--- src/rtl/reset_seq_pkg.sv ---
// reset_seq_pkg: shared state encoding, status-counter width and small helpers.
// Latency: n/a (declarations only).
// Backpressure: n/a.
package reset_seq_pkg;

  typedef enum logic [2:0] {
    ASSERT,
    HOLD,
    RELEASE,
    RUN,
    PLL_RESET
  } state_t;

  // Width of the saturating status counters.
  localparam int SAT_W = 8;

  // Bits needed to hold 0..max_val.
  // Never returns 0, so one-value counters still get a real register.
  function automatic int width_for(input int max_val);
    return (max_val < 1) ? 1 : $clog2(max_val + 1);
  endfunction

  function automatic logic [SAT_W-1:0] sat_inc(input logic [SAT_W-1:0] v);
    return (v == {SAT_W{1'b1}}) ? v : v + SAT_W'(1);
  endfunction

endpackage

--- src/rtl/sync_ff.sv ---
// sync_ff: STAGES-deep flop chain bringing WIDTH asynchronous bits into the clk domain.
// Latency: STAGES cycles from d to q.
// Backpressure: none; samples every cycle.
// Ports: clk, rstn (sync active-low, clears the chain to 0), d (async in), q (synchronised out).
module sync_ff #(
  parameter int WIDTH  = 1,
  parameter int STAGES = 2
) (
  input  logic             clk,
  input  logic             rstn,
  input  logic [WIDTH-1:0] d,
  output logic [WIDTH-1:0] q
);

  logic [STAGES-1:0][WIDTH-1:0] stg;

  always_ff @(posedge clk) begin
    if (!rstn) begin
      stg <= '0;
    end else begin
      stg <= {stg[STAGES-2:0], d};
    end
  end

  assign q = stg[STAGES-1];

endmodule

--- src/rtl/reset_sequencer.sv ---
// reset_sequencer: synchronises button/lock flags, then releases domain resets in staged order.
// Latency: SYNC_STAGES cycles input to decision, plus one registered output cycle.
// Backpressure: none; free-running control block without handshakes.
// Ports: clk/rstn (sync active-low), ext_rstn (async button), locked (async lock flags),
//   soft_rst_req (1-cycle pulse), rst_out (active-high per domain), pll_rst, ready,
//   lock_loss_cnt/timeout_cnt (saturating status).
module reset_sequencer
  import reset_seq_pkg::*;
#(
  parameter int N_LOCKS        = 2,
  parameter int N_DOMAINS      = 3,
  parameter int HOLD_CYCLES    = 8,
  parameter int STAGE_GAP      = 4,
  parameter int LOCK_TIMEOUT   = 1000000,
  parameter int PLL_RST_CYCLES = 16,
  parameter int SYNC_STAGES    = 2
) (
  input  logic                 clk,
  input  logic                 rstn,
  input  logic                 ext_rstn,
  input  logic [N_LOCKS-1:0]   locked,
  input  logic                 soft_rst_req,
  output logic [N_DOMAINS-1:0] rst_out,
  output logic                 pll_rst,
  output logic                 ready,
  output logic [SAT_W-1:0]     lock_loss_cnt,
  output logic [SAT_W-1:0]     timeout_cnt
);

  localparam int WW = width_for(LOCK_TIMEOUT - 1);
  localparam int HW = width_for(HOLD_CYCLES - 1);
  localparam int GW = width_for(STAGE_GAP - 1);
  localparam int PW = width_for(PLL_RST_CYCLES - 1);

  localparam logic [WW-1:0] WAIT_LAST = WW'(LOCK_TIMEOUT - 1);
  localparam logic [HW-1:0] HOLD_LAST = HW'(HOLD_CYCLES - 1);
  localparam logic [GW-1:0] GAP_LAST  = GW'(STAGE_GAP - 1);
  localparam logic [PW-1:0] PLL_LAST  = PW'(PLL_RST_CYCLES - 1);

  // rst_out always has the shape 1..10..0: releasing the next domain is a
  // left shift with zero fill, and the all-zero result means every domain is out.
  localparam logic [N_DOMAINS-1:0] FIRST_REL = {N_DOMAINS{1'b1}} << 1;

  logic [N_LOCKS:0]     sync_q;
  logic                 ext_rstn_s;
  logic [N_LOCKS-1:0]   locked_s;
  logic                 all_locked;
  logic                 ok;
  logic [N_DOMAINS-1:0] rst_shift;

  state_t        state;
  logic [WW-1:0] wait_cnt;
  logic [HW-1:0] hold_cnt;
  logic [GW-1:0] gap_cnt;
  logic [PW-1:0] pll_cnt;

  sync_ff #(
    .WIDTH (N_LOCKS + 1),
    .STAGES(SYNC_STAGES)
  ) u_sync (
    .clk (clk),
    .rstn(rstn),
    .d   ({ext_rstn, locked}),
    .q   (sync_q)
  );

  assign ext_rstn_s = sync_q[N_LOCKS];
  assign locked_s   = sync_q[N_LOCKS-1:0];
  assign all_locked = &locked_s;
  assign ok         = all_locked & ext_rstn_s;
  assign rst_shift  = rst_out << 1;

  always_ff @(posedge clk) begin
    if (!rstn) begin
      state         <= ASSERT;
      rst_out       <= '1;
      pll_rst       <= 1'b0;
      ready         <= 1'b0;
      wait_cnt      <= '0;
      hold_cnt      <= '0;
      gap_cnt       <= '0;
      pll_cnt       <= '0;
      lock_loss_cnt <= '0;
      timeout_cnt   <= '0;
    end else begin
      case (state)
        ASSERT: begin
          rst_out <= '1;
          ready   <= 1'b0;
          pll_rst <= 1'b0;
          if (ok) begin
            state    <= HOLD;
            hold_cnt <= '0;
            wait_cnt <= '0;
          end else if (!ext_rstn_s) begin
            // Lock timeout only runs while the button is released.
            wait_cnt <= '0;
          end else if (wait_cnt == WAIT_LAST) begin
            state       <= PLL_RESET;
            pll_rst     <= 1'b1;
            pll_cnt     <= '0;
            wait_cnt    <= '0;
            timeout_cnt <= sat_inc(timeout_cnt);
          end else begin
            wait_cnt <= wait_cnt + WW'(1);
          end
        end

        HOLD: begin
          if (!ok) begin
            // Lock loss before any release is not counted.
            state <= ASSERT;
          end else if (hold_cnt == HOLD_LAST) begin
            rst_out <= FIRST_REL;
            gap_cnt <= '0;
            if (FIRST_REL == '0) begin
              state <= RUN;
              ready <= 1'b1;
            end else begin
              state <= RELEASE;
            end
          end else begin
            hold_cnt <= hold_cnt + HW'(1);
          end
        end

        RELEASE, RUN: begin
          if (!all_locked || !ext_rstn_s || soft_rst_req) begin
            // One abort regardless of how many causes coincide.
            state   <= ASSERT;
            rst_out <= '1;
            ready   <= 1'b0;
            if (!all_locked) begin
              lock_loss_cnt <= sat_inc(lock_loss_cnt);
            end
          end else if (state == RELEASE) begin
            if (gap_cnt == GAP_LAST) begin
              gap_cnt <= '0;
              rst_out <= rst_shift;
              if (rst_shift == '0) begin
                state <= RUN;
                ready <= 1'b1;
              end
            end else begin
              gap_cnt <= gap_cnt + GW'(1);
            end
          end
        end

        PLL_RESET: begin
          // Lock flags, button and soft requests are all ignored during the pulse.
          rst_out <= '1;
          if (pll_cnt == PLL_LAST) begin
            pll_rst <= 1'b0;
            state   <= ASSERT;
          end else begin
            pll_cnt <= pll_cnt + PW'(1);
          end
        end

        default: begin
          state   <= ASSERT;
          rst_out <= '1;
          ready   <= 1'b0;
          pll_rst <= 1'b0;
        end
      endcase
    end
  end

endmodule

--- config.mk ---
export PLATFORM = asap7
export DESIGN_NAME = reset_sequencer
export DESIGN_NICKNAME = d
export VERILOG_FILES = /design/src/rtl/reset_seq_pkg.sv /design/src/rtl/sync_ff.sv /design/src/rtl/reset_sequencer.sv
export SDC_FILE = /design/constraint.sdc
export NUM_CORES = 1
export LEC_CHECK = 0
export BUFFER_PORTS_ARGS = -buffer_cell BUFx3_ASAP7_75t_R
export CORE_MARGIN = 1.5
export CORE_UTILIZATION = 40
export CORNER = BC
export DETAILED_ROUTE_END_ITERATION = 6
export GPL_TIMING_DRIVEN = 0
export HOLD_SLACK_MARGIN = 3.0
export PLACE_DENSITY = 0.71
export SLEW_MARGIN = 10
export SYNTH_ARGS = -nofsm -noshare
export SYNTH_HDL_FRONTEND = slang
export SYNTH_HIERARCHICAL = 1
export SYNTH_MINIMUM_KEEP_SIZE = 0
export SYNTH_SLANG_ARGS = --single-unit
--- constraint.sdc ---
# times in ps, capacitances in fF
create_clock -name clk -period 310 [get_ports clk]
set_input_delay 0 -clock clk [delete_from_list [all_inputs] [get_ports clk]]
set_output_delay 0 -clock clk [all_outputs]
set_load 0.5 [all_outputs]
Word-level counts from Yosys, hierarchy flattened
Index checks and enable logic that the tools add are counted.
{"block": "totals", "mem_count": 0, "rom_bits": 0, "regBits": 59, "latch_bits": 0, "wordCells": 119, "out_inout_bits": 21, "mem_bits_rw": 0, "inputBits": 6}
{"block": "op_classes", "eq_ne": 27, "shifts": 0, "div": 0, "mux": 45, "n_bitwise": 7, "order_cmp": 0, "add_sub_neg": 6, "reduce_logical": 22, "mul": 0}
{"operator": "$mux 20", "n": 3}
{"operator": "$mux 3", "n": 18}
{"operator": "$add 20x1->20 const B", "n": 1}
{"operator": "$eq 20x20->1 const B", "n": 1}
{"operator": "$ne 2x2->1 const B", "n": 10}
{"operator": "$add 8x1->8 const B", "n": 2}
{"operator": "$eq 8x8->1 const B", "n": 2}
{"operator": "$mux 4", "n": 4}
{"operator": "$reduce_and 4->1", "n": 4}
{"operator": "$ne 3x3->1 const B", "n": 5}
{"operator": "$reduce_and 5->1", "n": 3}
{"operator": "$pmux 3 s2", "n": 2}
{"operator": "$pmux 3 s4", "n": 1}
{"operator": "$mux 2", "n": 5}
{"operator": "$mux 1", "n": 8}
{"operator": "$pmux 4 s2", "n": 1}
{"operator": "$reduce_and 7->1", "n": 1}
{"operator": "$eq 3x2->1 const B", "n": 2}
{"operator": "$eq 3x3->1 const B", "n": 2}
{"operator": "$logic_not 3->1", "n": 2}
{"operator": "$not 1->1", "n": 6}
{"operator": "$reduce_bool 2->1", "n": 3}
{"operator": "$add 4x1->4 const B", "n": 1}
{"operator": "$eq 4x4->1 const B", "n": 1}
{"operator": "15 further kinds", "n": 19}

Logic depth before layout (Yosys ltp)
Gate-level depths: netlist of the first run.
{"block": "depth", "word_depth": 6, "ltp_mapped": 8, "ltp_nobuf": 7}

By module
Netlist of the first run, hierarchy kept.
{"mod": "reset_sequencer", "seq_area_each_um2": 15.455, "area_per_inst_um2": 39.628, "cells_each": 310, "instances": 1}
{"mod": "sync_ff", "seq_area_each_um2": 1.750, "area_per_inst_um2": 2.756, "cells_each": 21, "instances": 1}

Least setup slack after synthesis of the first run
OpenSTA, ideal clock, no wires.
{"block": "synth_path", "path_kind": "reg2reg", "start": "register wait_cnt[4]", "end": "register wait_cnt[16]", "slack_ps": 64.9, "required_time_ps": 295.1, "t_arrival_ps": 230.2, "synth_period_minus_slack_ps": 245.1, "stages_incl_launch_ff": 8, "cell_sequence": "DFFHQNx1 OR4x1 OR5x2 OR4x1 BUFx6f OR5x1 XNOR2x1 AND2x4"}
{"block": "synth_between", "elab_chain_len": 4, "elab_cells_between_ends": 5, "cone_classes": "1 x add/sub; 1 x eq/ne; 3 x mux"}
{"item": "from (decl)", "line_no": "reset_sequencer.sv:52", "text": "logic [WW-1:0] wait_cnt;"}
{"item": "from (signal assigned)", "line_no": "reset_sequencer.sv:105", "text": "wait_cnt <= wait_cnt + WW'(1);"}
{"item": "$add 20x1->20 / $eq 20x20->1 (equally long branches)", "line_no": "reset_sequencer.sv:105, reset_sequencer.sv:98"}
{"item": "$mux 20 (*)", "line_no": "reset_sequencer.sv:98", "text": "end else if (wait_cnt == WAIT_LAST) begin"}
{"item": "$mux 20 (*)", "line_no": "reset_sequencer.sv:95", "text": "end else if (!ext_rstn_s) begin"}
{"item": "$mux 20 (*)", "line_no": "reset_sequencer.sv:91", "text": "if (ok) begin"}
Mark *: on every way between the ends. The rest lies on a longest branch, timed or not.
A chain may end at the register's enable or synchronous reset.

Worst setup path in the final report of the first run
{"block": "layout_path", "start": "register wait_cnt[3]", "end": "register wait_cnt[16]"}
The elaborated chain is that of the path after synthesis.

==> run metrics, run 1 <==
ratio of cells with drive above 1 in the final layout 35.7%; slack of the worst reg-to-reg path 57 ps; kind of end point of the critical path register; count of TritonRoute iterations in the first routing pass 3; grt total ovfl 0; crit path DAT 290 ps; hold worst-path end u_sync/stg[0]$_SDFF_PN0_; #FFs+latches synth 59; wire length of the first global-routing pass 1170 µm; Max IR drop VDD 3.18 mV; Worst Path Class, Setup register to register; number of antenna repair diodes 0; count of buffers inserted at the top-level ports 26; standard-cell row count 37; sequential element share of the synthesized area 40.6%; Final HPWL DP 511 µm; I/O pins 27; Hold Crit Start locked[0]; final hold violation count 0; leakage power of the design 32.6 nW; Critical R2R Launch wait_cnt[3]$_SDFFE_PN0P_; final RePlAce weighted congestion 0.521; worst-case reg-to-reg path depth 7; clock tree skew after final layout 4.29 ps; Detailed Route WL 700 µm; number of clock sinks seen by CTS 59; 1st-iter DRT viols 70; status finished, final reports clean; worst min path class primary input to register; via count of the routed design 2918; power density relative to cell area 10100 nW/µm²; highest achievable clock rate 3.96 GHz; setup TNS 0 ps; core outline area 102 µm²; Initial Util 41.4%; total count of max-transition violations in the final report 0; required time reported for the critical path endpoint 347 ps; width of the die 13.3 µm; area used by multi-input combinational logic 22.1 µm²; Total Routing Usage GR 4.99%; Die H 13.3 µm; vias per std cell 6.30; worst slew pin tran 62.1 ps; # DRC 0; worst setup slack after layout 57.5 ps; Hold Path Depth 6; CTS clk-pin slew, worst paths 21 ps; Final setup violation count 0; maximum number of pins on one net before global-route repair 11; reg2reg end wait_cnt[16]$_SDFFE_PN0P_; highest net fanout along the worst path 9; Final ANT Viol Nets 0; TritonCTS clock tree done; Place WS 56.9 ps; net total in the final layout 392; source-to-sink clock delay at the later pin of the worst-skew pair 45 ps; Fill cells 532; unrepaired setup endpoints after global routing false; Synth cell types 36; mean cell area of the mapped netlist 0.128 µm²; critical path launch point type register; Yosys warning count 33; die footprint 177 µm²; worst max-slew margin expressed relative to the limit 80.6%; area grow syn2layout 16.8%; Finished Core Util 48.3%; max cap viols 0; maximum clock insertion buffer count 2; synthesized cell area 42.4 µm²; Reg area 17.2 µm²; DP Area 46.8 µm²; period utilization 81.5%; synthesized net count 337; Post-CTS Setup Bufs 0; routed wirelength normalized by instance count 1.51 µm; number of global-route vias before repair 2726; Root Buffer BUFx2_ASAP7_75t_R; Non-Filler Cell Area, Final 49.5 µm²; Final min period 253 ps; CTS H-tree lvls 3; power consumption 0.000500 W; Post-Syn Instances 331; total CTS buffers 9
-- routing by layer --
| metal | wire (µm) | GRT usage, % | vias to the layer above |
|---|---|---|---|
| M1 | - | - | 1228 |
| M2 | 286 | 10.7 | 1548 |
| M3 | 355 | 9.91 | 111 |
| M4 | 34 | 2.02 | 31 |
| M5 | 24 | 1.75 | 0 |
| M6 | 0 | 0 | 0 |
| M7 | 0 | 0 | - |
-- critical path, cell delays in order (launching register included) --
cell and delay [ps]:
DFFHQNx1_ASAP7_75t_R 45, OR4x1_ASAP7_75t_R 37, OR5x2_ASAP7_75t_R 48, OR4x1_ASAP7_75t_R 31, BUFx6f_ASAP7_75t_R 17, OR5x1_ASAP7_75t_R 39, XNOR2x1_ASAP7_75t_R 12, AND2x4_ASAP7_75t_R 15
-- final cells by class --
| class | count | area share [%] |
|---|---|---|
| Clock buffer | 13 | 2.65 |
| Sequential cell | 59 | 34.7 |
| Multi-Input combinational cell | 212 | 44.6 |
| Clock inverter | 1 | 0.147 |
| Buffer | 13 | 2.06 |
| Tap cell | 74 | 4.36 |
| Timing Repair Buffer | 44 | 7.24 |
| Inverter | 47 | 4.15 |
-- logic make-up after synthesis --
family,share of synthesized area (%)
AND/OR/NAND/NOR,34.1
buffers and inverters,7.26
XOR/XNOR,3.47
AO/OA/AOI/OAI,14.6
flip-flops,40.6
-- where the power goes --
| part | internal [W] | total, W | switching [W] | leakage [nW] |
|---|---|---|---|---|
| registers | 0.000286 | 0.000287 | 0.000000579 | 9.59 |
| logic | 0.00000930 | 0.0000187 | 0.00000935 | 22.0 |
| clock network | 0.0000950 | 0.000195 | 0.000100 | 1.03 |
-- cells in the final DEF (no fill, tap or decap), drive strengths merged --
cell type   n
AO21        7
DFFHQN     59
BUF        70
INV        48
AND4        5
NOR2       14
OR5         5
NAND2      22
NOR3        2
OAI21      16
OAI22       1
AND5        4
OA31        1
AO32        1
OR4        11
OA211       9
AND2       20
OA21       12
AND3       33
XOR2        2
OR2        11
OR3        18
AOI221      1
AO221       1
AOI21       5
NAND3       4
XNOR2       7
-- metrics by stage --
stage	instances	hold slack, ps
4_1_cts	463	9.91
6_report	463	12.0
2_1_floorplan	331	2.15
3_3_place_gp	431	13.3
3_5_place_dp	431	13.3
5_1_grt	463	9.69
-- worst max path at each step --
| stage | startpoint | endpoint | slack (ps) | cells past startpoint |
|---|---|---|---|---|
| global route | wait_cnt[3]$_SDFFE_PN0P_ | wait_cnt[16]$_SDFFE_PN0P_ | 54 | 7 |
| global placement | wait_cnt[4]$_SDFFE_PN0P_ | wait_cnt[16]$_SDFFE_PN0P_ | 58 | 7 |
| detailed placement | wait_cnt[3]$_SDFFE_PN0P_ | wait_cnt[16]$_SDFFE_PN0P_ | 57 | 7 |
| CTS | wait_cnt[3]$_SDFFE_PN0P_ | wait_cnt[16]$_SDFFE_PN0P_ | 59 | 7 |
| floorplan | wait_cnt[4]$_SDFFE_PN0P_ | wait_cnt[16]$_SDFFE_PN0P_ | 65 | 7 |
| finish | wait_cnt[3]$_SDFFE_PN0P_ | wait_cnt[16]$_SDFFE_PN0P_ | 57 | 7 |
-- registers in the layout, indices dropped and copies added, names as in the netlist --
signal         flops
rst_out            3
u_sync/stg         3
u_sync/q           3
timeout_cnt        8
pll_cnt            4
state              3
wait_cnt          20
ready              1
hold_cnt           3
lock_loss_cnt      8
pll_rst            1
gap_cnt            2
-- repair_timing --
action                                 in CTS  in global routing
resized for setup                           0                  0
endpoints found under the hold margin      21                  0
hold buffers                               18                  0
-- Yosys cell counts (all sizes together) --
master,n,area share (%)
AND2,20,4.3
NOR3,2,0.76
AO221,1,0.34
AO32,1,0.28
AO21,7,1.4
NAND2,22,4.5
OA31,1,0.52
OR5,5,1.4
INV,47,4.9
OA21,12,2.9
NAND3,4,1.8
OA211,9,2.5
OR2,11,2.5
OR4,11,2.7
AOI221,1,0.48
OR3,18,4.1
AND3,33,6.8
AND4,5,1.2
OAI22,1,0.34
BUF,13,2.4
XOR2,2,0.76
OAI21,16,4.4
DFFHQN,59,41
AOI21,5,1.4
NOR2,14,2.9
XNOR2,7,2.7
AND5,4,1.1
No activity file was read; power rests on OpenSTA's default activity.
==> inputs of run 2 (changes only) <==
- PLACE_DENSITY: 0.71 -> 0.73
- clock period: 310 -> 230 ps (I/O delays scaled with it)
==> run metrics, run 2 (synthesized netlist as in run 1, its figures left out) <==
status finished, final reports clean; slowest stage cell, crit path DFFHQNx1_ASAP7_75t_R; count of buffers inserted at the top-level ports 26; worst-case reg-to-reg path depth 7; number of flip-flops under the largest register name 20; die footprint 177 µm²; period utilization 99.5%; TritonCTS clock tree done; Final setup violation count 0; Top delay family on crit path simple AND/OR/NAND/NOR gates; power share of the sequential group 43.0%; 1st-iter DRT viols 62; maximum clock insertion buffer count 2; reg2reg end wait_cnt[18]$_SDFFE_PN0P_; Hold Path Depth 5; worst setup slack after layout 1.04 ps; wire length of the first global-routing pass 1250 µm; power density relative to cell area 16800 nW/µm²; critical path launch point type register; vias per std cell 6.28; number of antenna repair diodes 0; Final min period 229 ps; hold worst-path end ready$_SDFFE_PN0P_; source-to-sink clock delay at the later pin of the worst-skew pair 47 ps; total count of max-transition violations in the final report 0; highest-count cells in the layout ignoring fill and taps DFFHQNx1_ASAP7_75t_R, BUFx3_ASAP7_75t_R, INVx1_ASAP7_75t_R; part of the total power dissipated in the clock network 54.1%; worst min path class primary input to register; Hold Crit Start soft_rst_req; Worst Path Class, Setup register to register; Non-Filler Cell Area, Final 53.3 µm²; max cap viols 0; top flop regs wait_cnt: 20 flops, lock_loss_cnt: 8 flops, timeout_cnt: 8 flops; chain of cells forming the critical path OR4x1 -> OR5x2 -> OR4x1 -> BUFx6f -> OR3x2 -> XOR2x2 -> AND2x2; Place WS -19.2 ps; Final HPWL DP 523 µm; register ranked first by flip-flop count wait_cnt; Die H 13.3 µm; final RePlAce weighted congestion 0.540; slack of the worst reg-to-reg path 1 ps; leading cell type in the layout, fill and taps excluded DFFHQNx1_ASAP7_75t_R; grt total ovfl 0; highest net fanout along the worst path 8; Initial Util 41.4%; leakage power of the design 38.5 nW; # DRC 0; Internal Dissipation 0.000722 W; fraction of power spent switching nets 19.5%; power consumption 0.000897 W; DP Area 46.8 µm²; highest achievable clock rate 4.37 GHz; Total Routing Usage GR 5.25%; via count of the routed design 3065; fraction of power consumed by combinational cells 2.9%; Fill cells 522; number of global-route vias before repair 2922; kind of end point of the critical path register; unrepaired setup endpoints after global routing true; Critical R2R Launch wait_cnt[2]$_SDFFE_PN0P_; crit path DAT 267 ps; total CTS buffers 9; Root Buffer BUFx2_ASAP7_75t_R; Detailed Route WL 748 µm; area grow syn2layout 25.8%; number of clock sinks seen by CTS 59; Finished Core Util 52.0%; worst max-slew margin expressed relative to the limit 80.0%; net total in the final layout 415; Final ANT Viol Nets 0; routed wirelength normalized by instance count 1.53 µm; Largest stage delay, worst path 42 ps; worst slew pin tran 63.9 ps; CP most frequent cell OR4x1_ASAP7_75t_R; ratio of cells with drive above 1 in the final layout 41.1%; count of buffering cells on the critical path with inverters included 1; clock tree skew after final layout 4.98 ps; CTS clk-pin slew, worst paths 25 ps; core outline area 102 µm²; count of TritonRoute iterations in the first routing pass 2; CTS H-tree lvls 3; final hold violation count 0; standard-cell row count 37; required time reported for the critical path endpoint 268 ps; I/O pins 27; Max IR drop VDD 6.25 mV; sw power 0.000175 W; width of the die 13.3 µm; maximum number of pins on one net before global-route repair 12
## run 2: power groups by stage
| stage | registers, W | clock network [W] | logic, W |
|---|---|---|---|
| 3_3_place_gp | 0.000402 | 0 | 0.0000185 |
| 4_1_cts | 0.000386 | 0.000488 | 0.0000257 |
| 3_5_place_dp | 0.000402 | 0 | 0.0000187 |
| 6_report | 0.000386 | 0.000485 | 0.0000260 |
| 2_1_floorplan | 0.000402 | 0 | 0.0000129 |
| 5_1_grt | 0.000386 | 0.000499 | 0.0000274 |
## run 2: area by class of cell
| cell class | count | area, µm² | share of cell area (%) |
|---|---|---|---|
| multi-input combinational | 212 | 22.2 | 41.6 |
| sequential | 59 | 17.2 | 32.3 |
| timing repair buffer | 68 | 5.69 | 10.7 |
| clock buffer | 15 | 2.76 | 5.17 |
| tap | 74 | 2.16 | 4.05 |
| inverter | 47 | 2.06 | 3.86 |
| buffer | 12 | 1.18 | 2.22 |
| clock inverter | 1 | 0.0729 | 0.137 |
## run 2: how the worst max path moves through the flow
stage | start | to | depth (start not counted)
5_1_grt | wait_cnt[4]$_SDFFE_PN0P_ | wait_cnt[18]$_SDFFE_PN0P_ | 7
2_1_floorplan | wait_cnt[2]$_SDFFE_PN0P_ | wait_cnt[18]$_SDFFE_PN0P_ | 7
3_3_place_gp | wait_cnt[2]$_SDFFE_PN0P_ | wait_cnt[18]$_SDFFE_PN0P_ | 7
3_5_place_dp | wait_cnt[2]$_SDFFE_PN0P_ | wait_cnt[18]$_SDFFE_PN0P_ | 7
4_1_cts | wait_cnt[3]$_SDFFE_PN0P_ | wait_cnt[18]$_SDFFE_PN0P_ | 7
6_report | wait_cnt[2]$_SDFFE_PN0P_ | wait_cnt[18]$_SDFFE_PN0P_ | 7
## run 2: per-layer routing
| layer | vias to the layer above | wire, µm | global-route usage (%) |
|---|---|---|---|
| M3 | 106 | 390 | 11.1 |
| M5 | 0 | 25 | 2.01 |
| M2 | 1654 | 295 | 11.0 |
| M4 | 29 | 36 | 1.44 |
| M6 | 0 | 0 | 0 |
| M1 | 1276 | - | - |
| M7 | - | 0 | 0 |
## run 2: worst reg2reg max path: cells and delay by family, from the launching register on
family                 cells  stage delay (ps)
AND/OR/NAND/NOR            5              139
XOR/XNOR                   1               24
flip-flops                 1               42
buffers and inverters      1               16
## run 2: timing repair
item	4_1_cts	5_1_grt
hold buffers	18	0
setup buffers	19	5
hold endpoints to repair	21	0
setup endpoints to repair	10	15
resized for setup	8	6
pin swaps	3	6
## run 2: metrics by stage
step                setup TNS [ps]  hold WS [ps]  instances
detailed placement           -85.9          13.3        431
floorplan                    -46.1          2.15        331
global placement             -87.2          13.2        431
CTS                          -2.59          9.03        484
global route                 -4.33          7.07        488
finish                           0          7.09        488
